`config.mk`:
```
export PLATFORM = asap7
export DESIGN_NAME = regfile_sb
export DESIGN_NICKNAME = d
export VERILOG_FILES = /design/src/rtl/core_pkg.sv /design/src/rtl/regfile_scoreboard.sv /design/src/rtl/regfile_sb.sv
export SDC_FILE = /design/constraint.sdc
export NUM_CORES = 2
export LEC_CHECK = 0
export ABC_AREA = 1
export BUFFER_PORTS_ARGS = -buffer_cell BUFx2_ASAP7_75t_R
export CORE_ASPECT_RATIO = 1.2
export CORE_MARGIN = 2
export CORE_UTILIZATION = 37
export CORNER = BC
export CTS_CLUSTER_SIZE = 14
export DETAILED_ROUTE_END_ITERATION = 6
export GPL_TIMING_DRIVEN = 0
export PLACE_DENSITY = 0.55
export SLEW_MARGIN = 0
export SYNTH_ARGS = -nofsm -noshare
export SYNTH_HDL_FRONTEND = slang
export SYNTH_SLANG_ARGS = --single-unit
```
`constraint.sdc`:
```
# times in ps, capacitances in fF
create_clock -name clk -period 300 [get_ports clk]
set_clock_uncertainty 10 [all_clocks]
set_input_delay 15 -clock clk [delete_from_list [all_inputs] [get_ports clk]]
set_output_delay 15 -clock clk [all_outputs]
set_load 1 [all_outputs]
```
`src/rtl/core_pkg.sv`:
```
// core_pkg: shared core constants (register file defaults, x0 index, major opcodes).
package core_pkg;
  localparam int unsigned XLEN   = 64;
  localparam int unsigned NREGS  = 32;
  localparam int unsigned REG_X0 = 0;
  typedef enum logic [6:0] {
    R_TYPE = 7'b0110011,
    LOAD   = 7'b0000011,
    STORE  = 7'b0100011,
    BRANCH = 7'b1100011
  } opcode_e;
endpackage

```
`src/rtl/regfile_scoreboard.sv`:
```
// regfile_scoreboard: per-register busy bits for in-flight writes, with issue/clear/flush priority and WAW stall.
module regfile_scoreboard
  import core_pkg::*;
#(
  parameter int unsigned NREGS  = core_pkg::NREGS,
  localparam int unsigned AW    = $clog2(NREGS),
  parameter bit          BYPASS = 1'b1
) (
  input  logic          clk,
  input  logic          rst_n,
  input  logic [AW-1:0] rs1,
  input  logic [AW-1:0] rs2,
  input  logic          issue_valid,
  input  logic [AW-1:0] issue_rd,
  input  logic          reg_write,
  input  logic [AW-1:0] rd,
  input  logic          flush,
  output logic          rs1_busy,
  output logic          rs2_busy,
  output logic          issue_stall
);
  logic [NREGS-1:0] r_busy;
  logic [NREGS-1:0] w_set;
  logic [NREGS-1:0] w_clr;
  logic             w_issue_nz;
  logic             w_accept;
  assign w_issue_nz  = issue_rd != AW'(REG_X0);
  // A producer committing to the same register this cycle resolves the WAW hazard.
  assign issue_stall = issue_valid && w_issue_nz && r_busy[issue_rd] && !(reg_write && rd == issue_rd);
  assign w_accept    = issue_valid && !issue_stall && w_issue_nz;
  assign w_set       = w_accept ? NREGS'(1) << issue_rd : '0;
  assign w_clr       = reg_write ? NREGS'(1) << rd : '0;
  assign rs1_busy    = r_busy[rs1] && !(BYPASS && reg_write && rd == rs1);
  assign rs2_busy    = r_busy[rs2] && !(BYPASS && reg_write && rd == rs2);
  // Set after clear so a new producer issued on the commit edge keeps the bit.
  always_ff @(posedge clk or negedge rst_n)
    if (!rst_n) r_busy <= '0;
    else        r_busy <= flush ? '0 : (r_busy & ~w_clr) | w_set;
endmodule

```
`src/rtl/regfile_sb.sv`:
```
// regfile_sb: 2-read/1-write register file with x0 hardwired to zero, writeback bypass
// and an in-flight-write scoreboard.
module regfile_sb
  import core_pkg::*;
#(
  parameter int unsigned XLEN   = core_pkg::XLEN,
  parameter int unsigned NREGS  = core_pkg::NREGS,
  localparam int unsigned AW    = $clog2(NREGS),
  parameter bit          BYPASS = 1'b1
) (
  input  logic            clk,
  input  logic            rst_n,
  input  logic [AW-1:0]   rs1,
  input  logic [AW-1:0]   rs2,
  output logic [XLEN-1:0] read_data1,
  output logic [XLEN-1:0] read_data2,
  output logic            rs1_busy,
  output logic            rs2_busy,
  input  logic            issue_valid,
  input  logic [AW-1:0]   issue_rd,
  output logic            issue_stall,
  input  logic            reg_write,
  input  logic [AW-1:0]   rd,
  input  logic [XLEN-1:0] write_data,
  input  logic            flush
);
  logic [XLEN-1:0] r_regs [NREGS];
  logic            w_we;
  assign w_we = reg_write && rd != AW'(REG_X0);
  always_ff @(posedge clk or negedge rst_n)
    if (!rst_n) for (int i = 0; i < NREGS; i++) r_regs[i] <= '0;
    else if (w_we) r_regs[rd] <= write_data;
  assign read_data1 = (rs1 == AW'(REG_X0)) ? '0 :
                      (BYPASS && w_we && rd == rs1) ? write_data : r_regs[rs1];
  assign read_data2 = (rs2 == AW'(REG_X0)) ? '0 :
                      (BYPASS && w_we && rd == rs2) ? write_data : r_regs[rs2];
  regfile_scoreboard #(.NREGS(NREGS), .BYPASS(BYPASS)) u_sb (
    .clk         (clk),
    .rst_n       (rst_n),
    .rs1         (rs1),
    .rs2         (rs2),
    .issue_valid (issue_valid),
    .issue_rd    (issue_rd),
    .reg_write   (reg_write),
    .rd          (rd),
    .flush       (flush),
    .rs1_busy    (rs1_busy),
    .rs2_busy    (rs2_busy),
    .issue_stall (issue_stall)
  );
endmodule
```
==> results.py <==
metrics = {
    "timing": {
        "max_freq_ghz": 2.67,
        "hold_slack_ps": 9.09,
        "maxSlewViolCount": 84,
        "rsz0062_at_grt": "yes",
        "finalSetupViolCount": 637,
        "hold_viol": 0,
        "tightest_slew_ps": 538,
        "slew_headroom_pct": -68.2,
        "tns_ps": -15684,
        "fin_crit_sh_pct": 125,
        "setup_ws_ps": -74.5,
        "period_minus_slack_ps": 375,
    },
    "setup_path": {
        "end_kind": "primary output",
        "r2r_start": "u_sb.r_busy[27]",
        "rrSetupSlack_ps": -7,
        "crit_start": "rs1[0]",
        "r2r_cells": 15,
        "cp.arrival_ps": 350,
        "worst_r2r_endpoint": "u_sb.r_busy[22]",
        "cp_max_fo": 10,
        "worstSetupPathType": "primary input to primary output",
        "crit_path_max_incr_delay_ps": 40,
        "required_ps": 275,
        "start_kind": "primary input",
        "critPathCapture": "read_data1[48]",
        "cp_slowest_cell": "OA21x2",
        "crit_chain": "BUFx3, BUFx6f, BUFx2, OA21x2, OA21x2, OAI21x1, NAND3x1, OAI21x1, OAI22x1, BUFx3",
    },
    "place": {
        "dp_hpwl_mm": 89.5,
        "placed_cells": 17479,
        "io_buffers": 163,
        "place.gp.congestion": 0.780,
        "place_area_um2": 2010,
    },
    "grt": {
        "grt.total_usage_pct": 25.2,
        "grt_overflow_total": 0,
        "grt_pass1_vias": 139799,
        "grt_pass1_wl_mm": 150,
        "grt_max_degree": 120,
    },
    "job": {
        "maxCapViolations": 0,
    },
    "pwr": {
        "powerDensity_nw_per_um2": 15900,
        "total_power_w": 0.0349,
        "power.leakage_nw": 1110,
        "ir_worst_vdd_mv": 7.89,
    },
    "final_layout": {
        "layout_commonest_cell": "AO21x1",
        "area_growth_pct": 17.3,
        "final_cells": 18734,
        "final_nets": 17948,
        "layout_common_cells": "AO21x1, DFFASRHQNx1, TIEHIx1",
        "diodes": 0,
        "finalInstanceArea_um2": 2200,
        "drive_above_1_share_pct": 24.5,
    },
    "drt": {
        "first_pass_iters": 6,
        "drtIter0Drc": 6129,
        "wl_per_cell_um": 6.76,
        "drt-total-wl_mm": 127,
        "viasPerCell": 10.5,
        "vias": 197529,
        "drc": 0,
        "ant_nets": 0,
    },
    "floorplanning": {
        "rows": 288,
        "start_util_pct": 37.1,
        "fp.dieArea_um2": 5650,
        "die_h_um": 82.0,
        "die_w_um": 69.0,
        "ioPinCount": 220,
        "core_area_um2": 5050,
    },
    "clock_tree": {
        "cts_tree": "built",
        "root_buffer": "BUFx16f",
        "clock_sinks": 2016,
        "cts_inserted_buffers": 165,
        "cts_buffer_depth": 4,
        "htree_levels": 4,
        "cts.clk_slew.worst_paths_ps": 11,
        "worstSkewPairLatency_ps": 117,
    },
    "status": {
        "violations": "slew limit, setup timing",
        "status": "finished, violations left",
    },
    "logic_synthesis": {
        "ys_top_cells_by_area": "DFFASRHQNx1, AO21x1, NOR2x1, NAND2x1, OA21x2",
        "synth.yosys.seq_area_share_pct": 40.8,
        "yosys.cell_types.count": 40,
        "synth_largest_area_cell": "DFFASRHQNx1",
        "synth.yosys.warnings": 1,
        "synth_top_area_share_pct": 40.8,
        "netlist_instances": 14412,
        "syn_area_um2": 1870,
        "synth_area_per_cell_um2": 0.130,
        "yosys_register_bits": 2016,
    },
    "worst_hold_path": {
        "min_path_type": "primary input to asynchronous set/reset pin",
    },
}
registers in the layout (all words and copies together), names as in the netlist:
name	count
r_regs	1984
u_sb.r_busy	32
metal layers:
metal | up-vias | GRT usage [%] | wire length, um
M7 | - | 0.161 | 460
M6 | 97 | 0.778 | 1470
M5 | 1036 | 17.8 | 15200
M4 | 7162 | 20.8 | 27700
M3 | 28369 | 45.0 | 52400
M2 | 107841 | 42.1 | 29300
M1 | 53024 | - | -
through the flow:
stage | util, % | worst slack [ps]
finish | 43.6 | -74.5
global route | 43.6 | -48.3
CTS | 42.8 | -57.5
detailed placement | 39.8 | -168
global placement | 39.6 | -2918
floorplan | - | 88.5
cells by family (layout without fill, tap and decap cells):
group,Yosys count,count (layout),share of synthesized area (%)
other,1,2016,0.00233
xor gates and xnor gates,14,14,0.120
and+or+nand+nor,3235,3236,15.8
DFF,2016,2016,40.8
buffers and inverters,2994,4434,9.41
AOI/OAI and AO/OA,6152,6152,33.9
synthesized netlist by cell type:
cell type       n
BUFx12f        11
BUFx2        1316
AO32x1        165
OR4x1           3
INVx1        1572
BUFx3          64
NAND3x1        88
INVx2           7
AND4x1         32
AO221x1        93
AO22x1        271
NOR2x1       1474
OA211x2        12
BUFx4           6
AND3x1         89
DFFASRHQNx1  2016
AOI211x1       44
AO21x1       3271
BUFx6f          7
TIEHIx1         1
NOR3x1          4
AOI21x1       141
OR5x1           2
NAND2x1      1423
OA21x2       1212
BUFx4f          5
AO211x2         1
BUFx5           2
XNOR2x2         4
AOI22x1       338
INVx11          1
AND2x4          1
XOR2x2         10
NOR2x2          4
AOI221x1      127
OAI22x1        55
AND2x2         34
NAND2x2        81
OAI21x1       422
INVx3           3
how the worst min path moves through the flow:
stage,start,end,slack [ps],cells after the start
2_1_floorplan,rst_n,r_regs[0],-12,0
3_3_place_gp,flush,u_sb.r_busy[31],19,2
3_5_place_dp,rst_n,r_regs[1685],12,1
4_1_cts,write_data[32],r_regs[32],0.02,12
5_1_grt,rst_n,r_regs[1809],10,10
6_report,rst_n,r_regs[1809],9,10
final cells by class:
type                            instances  area, um2
Tie cell                             2016       88.2
Timing Repair Buffer                 1267        115
Clock inverter                          5       1.90
Tap cell                              866       25.3
Fill cell                           26983       2850
Multi-Input combinational cell       9402        939
Inverter                             1583       70.5
Buffer                               1408        121
Clock buffer                          171       72.8
Sequential cell                      2016        764
where the power goes:
group	internal, W	switching, W	total [W]
Sequential	0.0109	0.00124	0.0121
Clock	0.00740	0.00440	0.0118
Combinational	0.00455	0.00651	0.0111
timing repair:
item,4_1_cts,5_1_grt
gates resized for setup,464,490
setup endpoints to repair,131,966
cloned,0,42
hold buffers,734,0
setup buffers,156,150
pin swaps,284,193
endpoints found under the hold margin,2433,0
worst max-delay path, delay by kind of cell:
kind / cells / cell delay (ps)
AO/OA/AOI/OAI: 5 / 123
buffers and inverters: 4 / 102
AND/OR/NAND/NOR: 1 / 13
Note: power is estimated with default switching activity, not from simulation.
